===== config.mk =====
export PLATFORM = ihp-sg13g2
export DESIGN_NAME = membus_arbiter
export DESIGN_NICKNAME = d
export VERILOG_FILES = /design/src/rtl/membus_arbiter.sv
export SDC_FILE = /design/constraint.sdc
export NUM_CORES = 1
export LEC_CHECK = 0
export ABC_AREA = 1
export BUFFER_PORTS_ARGS = -buffer_cell sg13g2_buf_2
export CAP_MARGIN = 20
export CORE_AREA = 18 18 128 131
export DETAILED_ROUTE_END_ITERATION = 7
export DIE_AREA = 0 0 146 149
export PLACE_DENSITY = 0.78
export SLEW_MARGIN = 40
export SYNTH_ARGS = -nofsm -noshare
export SYNTH_HDL_FRONTEND = slang
export SYNTH_SLANG_ARGS = --single-unit
export TNS_END_PERCENT = 10

===== constraint.sdc =====
create_clock -name clk -period 1.1 [get_ports clk]
set_input_delay 0.22 -clock clk [delete_from_list [all_inputs] [get_ports clk]]
set_output_delay 0.22 -clock clk [all_outputs]
set_load 0.005 [all_outputs]

===== src/rtl/membus_arbiter.sv =====
// Two-to-one arbiter between the instruction-fetch and data buses onto one memory bus.
// Tracks the single outstanding request so each response goes back to the master that issued it.
module membus_arbiter #(
  parameter int DATA_WIDTH   = 32,
  parameter int ADDR_WIDTH   = 32,
  parameter int STARVE_LIMIT = 4
) (
  input  logic                    clk,
  input  logic                    rst,
  // instruction-fetch bus
  input  logic                    i_ibus_valid,
  output logic                    o_ibus_ready,
  input  logic [ADDR_WIDTH-1:0]   i_ibus_addr,
  input  logic                    i_ibus_wen,
  input  logic [DATA_WIDTH-1:0]   i_ibus_wdata,
  input  logic [DATA_WIDTH/8-1:0] i_ibus_wmask,
  output logic [DATA_WIDTH-1:0]   o_ibus_rdata,
  output logic                    o_ibus_rvalid,
  // data bus
  input  logic                    i_dbus_valid,
  output logic                    o_dbus_ready,
  input  logic [ADDR_WIDTH-1:0]   i_dbus_addr,
  input  logic                    i_dbus_wen,
  input  logic [DATA_WIDTH-1:0]   i_dbus_wdata,
  input  logic [DATA_WIDTH/8-1:0] i_dbus_wmask,
  output logic [DATA_WIDTH-1:0]   o_dbus_rdata,
  output logic                    o_dbus_rvalid,
  // shared memory bus
  output logic                    o_mem_valid,
  input  logic                    i_mem_ready,
  output logic [ADDR_WIDTH-1:0]   o_mem_addr,
  output logic                    o_mem_wen,
  output logic [DATA_WIDTH-1:0]   o_mem_wdata,
  output logic [DATA_WIDTH/8-1:0] o_mem_wmask,
  input  logic [DATA_WIDTH-1:0]   i_mem_rdata,
  input  logic                    i_mem_rvalid,
  output logic                    err
);

  typedef enum logic [1:0] {OWN_IDLE, OWN_I, OWN_D} owner_t;
  typedef enum logic [1:0] {LOCK_NONE, LOCK_I, LOCK_D} lock_t;

  localparam logic [3:0] LIMIT = 4'(STARVE_LIMIT);

  owner_t     r_owner, w_owner_next;
  lock_t      r_lock, w_lock_next;
  logic [3:0] r_starve, w_starve_next;
  logic       r_err, w_err_next;

  logic w_grant_i, w_grant_d, w_can_issue, w_mem_valid, w_accept;

  always_ff @(posedge clk) begin
    if (rst) begin
      r_owner  <= OWN_IDLE;
      r_lock   <= LOCK_NONE;
      r_starve <= 4'd0;
      r_err    <= 1'b0;
    end else begin
      r_owner  <= w_owner_next;
      r_lock   <= w_lock_next;
      r_starve <= w_starve_next;
      r_err    <= w_err_next;
    end
  end

  // A locked request keeps its grant so fields never change before acceptance.
  always_comb begin
    w_grant_i = 1'b0;
    w_grant_d = 1'b0;
    if (r_lock == LOCK_I) begin
      w_grant_i = 1'b1;
    end else if (r_lock == LOCK_D) begin
      w_grant_d = 1'b1;
    end else if (i_ibus_valid && i_dbus_valid) begin
      if (r_starve == LIMIT) w_grant_i = 1'b1;
      else                   w_grant_d = 1'b1;
    end else if (i_ibus_valid) begin
      w_grant_i = 1'b1;
    end else if (i_dbus_valid) begin
      w_grant_d = 1'b1;
    end
  end

  assign w_can_issue = (r_owner == OWN_IDLE) || i_mem_rvalid;
  assign w_mem_valid = !rst && w_can_issue &&
                       ((w_grant_i && i_ibus_valid) || (w_grant_d && i_dbus_valid));
  assign w_accept    = w_mem_valid && i_mem_ready;

  always_comb begin
    o_mem_addr  = '0;
    o_mem_wen   = 1'b0;
    o_mem_wdata = '0;
    o_mem_wmask = '0;
    if (w_mem_valid) begin
      if (w_grant_i) begin
        o_mem_addr  = i_ibus_addr;
        o_mem_wen   = i_ibus_wen;
        o_mem_wdata = i_ibus_wdata;
        o_mem_wmask = i_ibus_wmask;
      end else begin
        o_mem_addr  = i_dbus_addr;
        o_mem_wen   = i_dbus_wen;
        o_mem_wdata = i_dbus_wdata;
        o_mem_wmask = i_dbus_wmask;
      end
    end
  end

  assign o_mem_valid   = w_mem_valid;
  assign o_ibus_ready  = !rst && w_can_issue && i_mem_ready && w_grant_i;
  assign o_dbus_ready  = !rst && w_can_issue && i_mem_ready && w_grant_d;
  assign o_ibus_rdata  = i_mem_rdata;
  assign o_dbus_rdata  = i_mem_rdata;
  assign o_ibus_rvalid = !rst && i_mem_rvalid && (r_owner == OWN_I);
  assign o_dbus_rvalid = !rst && i_mem_rvalid && (r_owner == OWN_D);
  assign err           = r_err;

  // Response in the same cycle as a new acceptance still routes to the old owner.
  always_comb begin
    w_owner_next  = r_owner;
    w_lock_next   = r_lock;
    w_starve_next = r_starve;
    w_err_next    = r_err;

    if (w_accept) begin
      w_owner_next = w_grant_i ? OWN_I : OWN_D;
    end else if (i_mem_rvalid) begin
      w_owner_next = OWN_IDLE;
    end

    if (w_accept) begin
      w_lock_next = LOCK_NONE;
    end else if (w_mem_valid) begin
      w_lock_next = w_grant_i ? LOCK_I : LOCK_D;
    end

    if (!i_ibus_valid || (w_accept && w_grant_i)) begin
      w_starve_next = 4'd0;
    end else if (w_accept && w_grant_d && (r_starve < LIMIT)) begin
      w_starve_next = r_starve + 4'd1;
    end

    if (i_mem_rvalid && (r_owner == OWN_IDLE)) begin
      w_err_next = 1'b1;
    end
  end

endmodule


==> flow_results.org, run 1 <==
** GRT
- Pin count of the biggest net entering global routing :: 9
- The first global-routing pass estimated 19320 µm of wire.
- Total congestion overflow after global routing :: 0
- GR Util All Layers :: 7.874%
- The initial antenna violation count came to 0.
- Number of global-route vias before repair :: 2801

** Power and ir drop
- In this run switching power makes up 32.37% of total power.
- Clock network power share :: 9.6%
- In this run the power spent charging and discharging nets is 0.6255 mW.
- Power density cells :: 310.5 mW/mm²
- The internal power of the cells totals 1.307 mW.
- The share of total power dissipated in combinational logic is 65.9%.
- Power share of the sequential group :: 24.6%
- In this run the static leakage power is 413.0 nW.
- Worst ir drop on vdd :: 4.888 mV

** Timing
- The count of endpoints failing hold in the final timing report is 0.
- The number of max-slew violations in the final report is 0.
- Relative max-transition margin :: 94.53%
- Pins over their fanout limit :: 0
- In the post-route analysis, the smallest setup slack over all paths is -0.4002 ns.
- Setup repair after global routing could not meet its margin everywhere.
- Number of failing setup endpoints in the final timing report :: 75
- Between clock sinks in the finished design, the worst skew comes to 0.0008547 ns.
- Sum Neg Setup Slack :: -25.58 ns
- After layout, the worst path uses 136.4% of the clock period.
- Transition at the pin with the smallest max-transition slack :: 0.1372 ns
- Min cycle time layout :: 1.500 ns
- For this run, the top clock speed supported by timing is 0.6666 GHz.

** Synth
- Fraction of synthesized cell area taken by the top area cell type :: 21.51%
- The cell area that synthesis handed to floorplanning was 0.003745 mm².
- Yosys instantiated no cell more often than inv_1.
- Total of flip-flops plus latches after synthesis :: 9
- Sequential cells were found to cover 11.77% of the synthesized design area.
- Ranked by instance count, the synthesized netlist is headed by inv_1 (78), nand2_2 (74), o21ai_1 (70).
- Synth Flop Type :: dfrbpq_1
- Largest cells by area after synthesis :: nand2_2 (22%), o21ai_1 (17%), buf_1 (12%)
- Library cell with the largest summed area after synthesis :: nand2_2
- Synthesized area per cell :: 10.15 µm²
- In the synthesized netlist, the number of instances is 369.
- The netlist uses 21 different library cells.
- For this run, the number of Yosys warnings is 1.

** Drt
- Total length of routed wires :: 13680 µm
- Vias after detailed routing :: 2706
- For this run, the detailed router's first-pass iteration total came to 4.
- The detail route stage leaves a number of antenna-violating nets equal to 0.
- Via density :: 4.473
- Iter 0 DRT Violations :: 89
- Routed length per instance :: 22.61 µm
- Number of design rule violations left after detail routing :: 0

** Clock tree
- At the later pin of the worst-skew pair, clock insertion delay measures 0.17 ns.
- TritonCTS created 3 clock buffers.
- TritonCTS built the clock tree.
- Clock buffer depth :: 2
- Total number of H-tree levels :: 1
- Clock-pin transition on the worst setup and hold timing paths :: 0.04 ns
- Counting every sink on the clock net gives 9.
- The cell sitting at the root of the clock tree is a buf_4.
- Count of hold buffers inserted by post-cts repair :: 0

** Placement
- Final Wtd Congestion :: 0.6134
- Count of placed standard cells including taps :: 579
- Buffers placed on the I/O ports in this run total 218.
- After legalization and detailed placement, the total HPWL measured 12010 µm.
- Before CTS, the worst setup slack after placement is -0.5330 ns.

** Job
- Number of maximum-capacitance constraint violations :: 0

** Layout
- Measured on the finished design, the core utilization comes to 51.88%.
- Of the cells placed in the final design, the portion with a size suffix greater than 1 is 59.83%.
- Number of filler cells placed in the layout :: 746
- Once layout is complete, the cells apart from fillers number 605.
- ANT cells :: 0
- Synth-to-layout area growth :: 66.18%
- NumNets Final :: 782

** Floorplan
- 315 I/O pins were placed.
- The initial utilization of the core area, before any placement, comes to 31.22%.
- The floorplan step defined a die boundary enclosing 0.02175 mm².
- Number of cell rows :: 29
- Placeable Area :: 0.01200 mm²
- For this floorplan the total number of well-tap instances is 0.
- Vert. Die Dim :: 149 µm
- In this run the horizontal extent of the chip is 146 µm.

** Outcome
- Result of the run :: complete, but fails checks
- The final reports fail on negative setup slack.

** Hold path
- The worst hold path passes through 2 cells.
- The tightest min-delay check is of the reg -> reg type.

** Setup path
- Worst Reg2Reg Path Length in Cells :: 15
- Of all nets on the critical path, the largest fanout is 8.
- STA puts the critical path data required time at 0.88 ns.
- STA classifies the critical path startpoint as a flip-flop.
- Data arrives at the worst endpoint at 1.28 ns.
- Type of element capturing the critical path :: output pin
- The worst setup path is of the reg -> out kind.
## power by group through the flow
| stage | registers [mW] | logic [mW] | clock network (mW) |
|---|---|---|---|
| global route | 0.475 | 1.38 | 0.204 |
| detailed placement | 0.478 | 1.06 | 0 |
| finish | 0.475 | 1.27 | 0.185 |
| CTS | 0.474 | 1.17 | 0.190 |
| floorplan | 0.478 | 0.543 | 0 |
| global placement | 0.478 | 1.03 | 0 |
## final timing paths
kind,from,end,slack (ns)
max,r_lock[1],o_mem_addr[20],-0.40
min,err,err,0.29
max reg2reg,r_starve[2],r_starve[0],-0.25
min reg2reg,err,err,0.29
## per-stage QoR
stage / area [µm²] / power [mW] / hold WS, ns
final: 6223 / 1.933 / 0.2925
after global routing: 6223 / 2.059 / 0.3081
after CTS: 5919 / 1.833 / 0.2961
after detailed placement: 5597 / 1.542 / 0.2855
after global placement: 5583 / 1.510 / 0.2720
after floorplan: 3808 / 1.020 / 0.2681
## timing repair
| item | 4_1_cts | 5_1_grt |
|---|---|---|
| setup buffers | 10 | 13 |
| resized for setup | 29 | 25 |
| pin swaps | 3 | 13 |
| hold endpoints to repair | 0 | 0 |
| endpoints found under the setup margin | 73 | 78 |
## final cells by class
cell class | count | area (µm²) | share of cell area (%)
inverters | 85 | 484.4 | 7.784
multi-input cells | 194 | 1932 | 31.05
repair buffers | 304 | 3246 | 52.16
tie cells | 9 | 65.32 | 1.050
flip-flops and latches | 9 | 446.3 | 7.172
clock inverters | 1 | 5.443 | 0.08746
clock buffers | 3 | 43.55 | 0.6997
## layout by cell type, fill, tap and decap left out, drive strengths merged
master,instances
tiehi,9
nor2b,6
o21ai,70
a21oi,7
nand2,84
nor2,14
nand3,3
inv,86
nand2b,3
buf,307
dfrbpq,9
nor3,4
nand4,3
## layer usage
layer | wire length (µm) | track usage (%) | vias up
Metal1 | - | - | 1511
Metal2 | 7922 | 20.82 | 1144
Metal3 | 5525 | 11.70 | 51
Metal4 | 231 | 0.2847 | 0
Metal5 | 0 | 0 | -
## worst max-delay path, stage by stage (launching register included)
cell      delay [ns]
dfrbpq_2        0.21
inv_4           0.03
a21oi_2         0.10
nand2_2         0.07
nor2b_2         0.09
inv_2           0.05
nand2_2         0.08
buf_8           0.12
buf_8           0.09
buf_2           0.08
o21ai_1         0.09
buf_2           0.11
## state kept, by name, indices dropped and copies added (netlist names)
register / count
r_owner: 2
r_starve: 4
err: 1
r_lock: 2
## logic make-up after synthesis
logic type / count (synthesis) / share of synthesized area, %
AOI/OAI and AO/OA: 77 / 18.80
and+or+nand+nor: 117 / 31.69
other: 1 / 0.1938
DFF: 9 / 11.77
buffers and inverters: 165 / 37.55
(Power assumes the default switching activity.)
==> run 2: changes to the inputs <==
CORE_AREA = 18 18 131 134   (was 18 18 128 131)
DIE_AREA = 0 0 149 152   (was 0 0 146 149)
PLACE_DENSITY = 0.74   (was 0.78)
RECOVER_POWER = 50   (was unset)
==> run 2 against run 1 <==
Against the previous run: the run still ends with negative setup slack unresolved; highest routed layer unchanged; clock-buffer cell count is the same; largest power group unchanged; sequential share of layout area grew 0.11 points; hold slack is essentially flat; critical path depth grew 1; non-clock buffer count shrank 11; die area grew 4.1%; final cell count shrank 1.8%; via count grew 1.9%; flip-flop and latch count is the same.
==> flow_results.org, run 2 (synthesis results as in run 1) <==
** Outcome
- The flow ran to the end, but the final reports show violations.
- Violated checks :: negative setup slack

** Drt
- Vias after detailed routing :: 2758
- Via density :: 4.643
- Dividing the detail-routed wire length by the instance count gives 22.82 µm.
- Total length of routed wires :: 13550 µm
- In this run, the number of DRC markers left after iteration 0 of detailed routing was 111.
- Iteration count of the initial detailed-routing pass :: 4
- Number of nets with antenna violations after routing :: 0
- In the routed design, unresolved DRC markers number 0.

** Floorplan
- Placeable Area :: 0.01274 mm²
- From bottom edge to top edge, the die measures 152 µm.
- Horizontal die dimension :: 149 µm
- Number of cell rows :: 30
- DIE AREA :: 0.02265 mm²
- TAP cells :: 0
- Boundary Pins :: 315
- The initial utilization of the core area, before any placement, comes to 29.40%.

** Timing
- The worst path in the final design needs a cycle of 1.519 ns, including I/O delays and setup.
- Number of failing setup endpoints in the final timing report :: 72
- Transition at the pin with the smallest max-transition slack :: 0.1548 ns
- The number of max-fanout violations in the final report was 0.
- Dividing the final minimum period by the clock period gives 138.1%.
- The clock arrives with 0.002220 ns of skew.
- Max-slew violation count :: 0
- Once routing completed, OpenROAD measured the worst setup slack at -0.4188 ns.
- The worst pin sits at a relative slew slack of 93.83%.
- For this run, the top clock speed supported by timing is 0.6584 GHz.
- The count of endpoints failing hold in the final timing report was 0.
- Setup repair after global routing could not meet its margin everywhere.

** Clock tree
- The later pin in the worst-skew pair is clocked with a latency of 0.17 ns.
- Clock tree synthesis inserted a total of 3 buffers.
- Clock-pin slew was measured on the worst setup and hold paths at 0.04 ns.
- Clock buffer depth :: 2
- In this run the number of H-tree levels came out at 1.
- Clock sinks :: 9
- Clock tree from TritonCTS :: done
- The tree is rooted in a buf_4.

** Setup path
- The worst setup path is captured at an output pin.
- Following the worst setup path forward leads to its endpoint at o_mem_wdata[14].
- Worst endpoint data arrival time :: 1.30 ns
- In this design, the largest share of critical-path delay is due to simple AND/OR/NAND/NOR gates.
- Worst path cell trace :: nor2_2 > nand2_2 > nand2_2 > nor2b_2 > inv_2 > nor2_2 > buf_8 > buf_16 > buf_16 > nand2_2 > o21ai_1 > buf_2
- Among all stages on the critical path, the largest delay is contributed by dfrbpq_2.
- The worst register-to-register path has a depth of 9.
- The setup path with the least slack is of type reg -> out.
- Required time worst endpoint :: 0.88 ns
- Along the worst path, the maximum fanout reaches 8.
- The critical path contains buffers and inverters numbering 5 combined.
- The most critical setup path has its startpoint at r_owner[1].
- Worst setup SP type :: flip-flop
- Counting buffers and inverters, the worst setup path is 12 cells deep.
- Reg-to-reg startpoint :: r_owner[1]
- Critical register-to-register path endpoint :: r_starve[0]
- On the worst path, the slowest cell contributes a delay of 0.19 ns.
- Register-to-register setup slack :: 0.03 ns
- Cell repeated most along the worst path :: nand2_2

** Layout
- Final Instance Count excl. Fillers :: 594
- The filler cells instantiated in the layout total 797.
- Max FFs per register :: 4
- The largest registers in the layout are r_starve (4), r_lock (2), r_owner (2).
- In the final design database the tool counted 771 nets.
- Leaving out fill and tap cells, the most frequent cell in the layout is buf_2.
- Reg with most FFs :: r_starve
- Of the cells placed in the final design, the portion with a size suffix greater than 1 is 59.43%.
- The area growth from synthesis to layout is 63.57%.
- Commonest non-fill, non-tap cells in the layout :: buf_2 (225), inv_1 (79), nand2_2 (78)
- 0 antenna diodes ended up in the layout.

** GRT
- For this run, global-route usage on Metal3 was measured as 12.11%.
- Total congestion overflow after global routing :: 0
- First-pass GRT wire length :: 19420 µm
- The number of global-route vias before repair was 2787.
- Global routing used 18.37% of the available Metal2 tracks.
- Metal2 is the most crowded layer.
- The initial antenna violation count is 0.
- Global routing consumed, on the Metal4 layer, 0.1387% of the routing resources.
- GR Util All Layers :: 7.502%
- Pin count of the biggest net entering global routing :: 9

** Placement
- In this run, placement finished with an instance count of 582.
- Final Wtd Congestion :: 0.6331
- Port-buffer cells :: 218
- Post-DP HPWL :: 12090 µm

** Power and ir drop
- Power spread over the standard cell area amounts to 305.1 mW/mm².
- Across the VDD grid, the largest voltage drop is 6.766 mV.
- In this run the static leakage power is 467.9 nW.
- Overall power consumption after layout is estimated at 1.869 mW.

** Hold path
- Classification of the worst-slack hold path :: reg -> reg

** Job
- The tool flagged a number of max-cap violations equal to 0.
## run 2: changes by cell type in the layout (fill, tap and decap cells not counted), sizes merged
cell,delta
buf,-11
## run 2: worst min path at each step
stage                     start   to  slack, ns  cells after the start
after floorplan             err  err       0.27                      2
after global placement      err  err       0.27                      2
after detailed placement    err  err       0.29                      2
after CTS                   err  err       0.30                      2
after global routing        rst  err       0.31                      3
final                       err  err       0.29                      2
## run 2: layer usage
metal	part of all wire [%]	wire length (µm)	vias to the layer above
Metal5	0	0	-
Metal4	1.9	255	0
Metal2	55	7513	1210
Metal1	-	-	1489
Metal3	43	5784	59
## run 2: cell type report
cell class                 count  area (µm²)  area share, %
sequential                     9       446.3          7.287
multi-input combinational    194        1921          31.37
timing repair buffer         293        3164          51.66
clock buffer                   3       43.55         0.7109
inverter                      85       479.0          7.820
clock inverter                 1       5.443        0.08886
tie                            9       65.32          1.066
## run 2: what timing repair did
item / CTS / global route
hold buffers: 0 / 0
hold endpoints to repair: 0 / 0
pin swaps: 1 / 2
resized for setup: 23 / 14
setup buffers: 4 / 4
setup endpoints to repair: 71 / 78
## run 2: metrics by stage
stage	util, %	setup TNS, ns	cell area (µm²)	worst slack (ns)	hold slack (ns)
global route	48.09	-33.05	6125	-0.5364	0.3124
detailed placement	44.81	-18.57	5708	-0.3056	0.2900
finish	48.09	-25.34	6125	-0.4188	0.2929
CTS	47.01	-25.65	5988	-0.4155	0.3012
global placement	44.81	-15.71	5708	-0.2580	0.2747
floorplan	-	0	3808	0.006451	0.2681
## run 2: worst min-delay path, cell delays in order, from the launching register on
cell	delay, ns
dfrbpq_1	0.18
a21oi_1	0.05
nor2_1	0.03
## run 2: power breakdown
part / total [mW] / internal, mW / switching (mW)
Combinational: 1.21 / 0.696 / 0.518
Sequential: 0.474 / 0.466 / 0.00792
Clock: 0.181 / 0.103 / 0.0784
Total: 1.87 / 1.26 / 0.604
==> run 3: changes to the inputs <==
PLACE_DENSITY = 0.72   (was 0.74)
REMOVE_ABC_BUFFERS = 1   (was unset)
clock period = 1.4 ns   (was 1.1 ns; I/O delays follow)
==> run 3 against run 2 <==
Against the previous run: the run still ends with negative setup slack unresolved; clock power decreased by 24%; die area unchanged; non-clock buffer count fell by 17; sequential share of layout area up 0.52 points; first-iteration DRC count is 2.7% higher; via count up 4.3%; critical path depth is 1 higher; flip-flop and latch count did not move; clock skew about the same; wire length up 33%; design area down 6.3%; hold slack improved by 0.014 ns; critical path type unchanged; critical endpoint is now o_mem_addr[15]; largest power group unchanged; highest routed layer is now Metal5.
==> flow_results.org, run 3 (synthesis results as in run 1) <==
** Outcome
- Result of the run :: complete, but fails checks
- The checks that failed: negative setup slack.

** Layout
- Max FFs per register :: 4
- In the final layout, the share of cells above drive strength 1 is 59.62%.
- Most frequent standard cell in the layout excluding fill and tap cells :: buf_2
- After the last flow step, the layout net total stands at 754.
- The repair_antennas step left the layout with diodes totalling 0.
- The filler cells instantiated in the layout total 857.
- Synth-to-layout area growth :: 53.29%
- Measured on the finished design, the core utilization comes to 45.07%.
- Reg with most FFs :: r_starve
- In the layout the commonest cells are buf_2 (224), inv_1 (79), nand2_2 (76).
- Regs by FF count :: r_starve (4), r_lock (2), r_owner (2)

** Clock tree
- Clock latency on the worst-skew pair :: 0.16 ns
- In this run the clock root is driven by a buf_4.
- CTS saw 9 sinks.
- In this run, post-CTS hold repair placed 0 buffers.
- CTS Buf Count :: 3
- In this run the number of H-tree levels came out at 1.
- TritonCTS built the clock tree.
- Clock-pin slew was measured on the worst setup and hold paths at 0.04 ns.
- Clock buffer depth :: 2

** Placement
- The count of buffers added on input and output ports is 218.
- The congestion estimate from routability-driven global placement came to 0.5605.
- Post-DP HPWL :: 16550 µm

** Timing
- Post-route clock skew :: 0.001942 ns
- Measured against its own limit, the worst slew margin works out to 91.91%.
- The routed design could run at a clock period as short as 1.567 ns.
- The count of endpoints failing hold in the final timing report is 0.
- Pins over their fanout limit :: 0
- For the pin with the worst max-slew slack, the measured transition is 0.2027 ns.
- Worst Setup Slack, final :: -0.1671 ns
- Peak Freq :: 0.6381 GHz
- Setup violations remaining at the end of the flow were counted as 69.
- Setup repair after global routing missed its margin :: true
- The number of max-slew violations in the final report was 0.
- Post-route fraction of the period consumed by the critical path :: 111.9%
- Hold timing on the final database bottoms out at a slack of 0.3072 ns.
- Sum Neg Setup Slack :: -7.425 ns

** Drt
- Number of design rule violations left after detail routing :: 0
- Vias after detailed routing :: 2876
- Number of nets with antenna violations after routing :: 0
- Total length of routed wires :: 18090 µm
- For this block, the initial DRC count from the detailed router was 114.
- After detailed routing, the number of vias per cell comes to 4.984.
- Routed length per instance :: 31.35 µm
- Iteration count of the initial detailed-routing pass :: 4

** GRT
- Summed over all layers, the global routing overflow is 0.
- First-pass GRT wire length :: 24000 µm
- GR Util All Layers :: 10.02%
- Entering global routing, the biggest net connects 9 pins.
- The initial antenna violation count came to 0.
- Number of global-route vias before repair :: 2943

** Setup path
- Among all stages on the critical path, the largest delay is contributed by dfrbpq_2.
- The worst setup path is launched from a flip-flop.
- The critical path is of the reg -> out type.
- Required time worst endpoint :: 1.12 ns
- Worst path cell trace :: inv_2 > nand2_2 > nand2_2 > inv_2 > nor2_2 > nor2b_2 > inv_2 > nor2_2 > buf_8 > buf_2 > nand2_2 > o21ai_1 > buf_2
- Data on the critical path arrives at its endpoint at 1.29 ns.
- The worst setup path is captured at an output pin.
- Across all register-to-register paths, the minimum setup slack is 0.28 ns.
- In this run the worst path has a maximum fanout of 8.
- On the worst path, the slowest cell contributes a delay of 0.21 ns.

** Power and ir drop
- Summed over all cells, the static leakage comes to 475.5 nW.
- Power density cells :: 240.0 mW/mm²
- Worst ir drop on vdd :: 3.226 mV

** Hold path
- The tightest min-delay check is of the reg -> reg type.

** Floorplan
- Boundary Pins :: 315
- During tapcell insertion the tool placed 0 well taps.
- Vert. Die Dim :: 152 µm
- Placeable Area :: 0.01274 mm²
- DIE AREA :: 0.02265 mm²
- For this configuration, the core starts out at a cell density of 29.40%.
- Horizontal die dimension :: 149 µm
- Row generation in the floorplan step produced 30 rows.

** Job
- Number of maximum-capacitance constraint violations :: 0
-- run 3: cell count changes in the layout (fill, tap and decap cells not counted), sizes merged --
cell,delta
buf,-17
-- run 3: area by class of cell --
class	count	area, µm²	share of cell area, %
Clock buffer	3	43.55	0.7585
Clock inverter	1	5.443	0.09482
Inverter	85	475.4	8.281
Tie cell	9	65.32	1.138
Sequential cell	9	448.2	7.807
Multi-Input combinational cell	194	1907	33.22
Timing Repair Buffer	276	2796	48.70
-- run 3: per-layer routing --
layer	wire, µm	global-route usage [%]
Metal2	7613	19.48
Metal3	8714	17.00
Metal4	331	0.1784
Metal5	1431	3.239
-- run 3: report_power, final --
| part | switching [mW] | internal [mW] | total [mW] |
|---|---|---|---|
| clock network | 0.0560 | 0.0806 | 0.137 |
| registers | 0.00658 | 0.366 | 0.373 |
| logic | 0.407 | 0.461 | 0.868 |
| total | 0.470 | 0.908 | 1.38 |
-- run 3: metrics by stage --
stage | setup slack, ns | instances | total power [mW] | cell area [µm²]
final | -0.1671 | 577 | 1.378 | 5741
after global routing | -0.2709 | 577 | 1.480 | 5741
after CTS | -0.1638 | 577 | 1.367 | 5654
after detailed placement | -0.1710 | 559 | 1.166 | 5358
after global placement | -0.09821 | 559 | 1.152 | 5358
after floorplan | -0.9035 | 297 | 0.6750 | 2872
-- run 3: repair_timing --
item                                    in CTS  in global routing
resized for setup                           18                 10
endpoints found under the setup margin      69                 70
pin swaps                                    3                  5
setup buffers                               14                  5
cloned                                       0                  0
endpoints found under the hold margin        0                  0
-- run 3: final timing paths --
path | endpoint | from | cells past startpoint
hold reg to reg | r_starve[3] | r_starve[3] | 1
setup / recovery | o_mem_addr[15] | r_lock[0] | 13
hold / removal | r_starve[3] | r_starve[3] | 1
setup reg to reg | r_starve[1] | r_lock[0] | 11
-- run 3: worst max-delay path: cells and delay by family, from the launching register on --
family / cells / cell delay, ns
simple gates: 6 / 0.39
flops: 1 / 0.21
compound gates: 1 / 0.05
buf+inv: 6 / 0.47
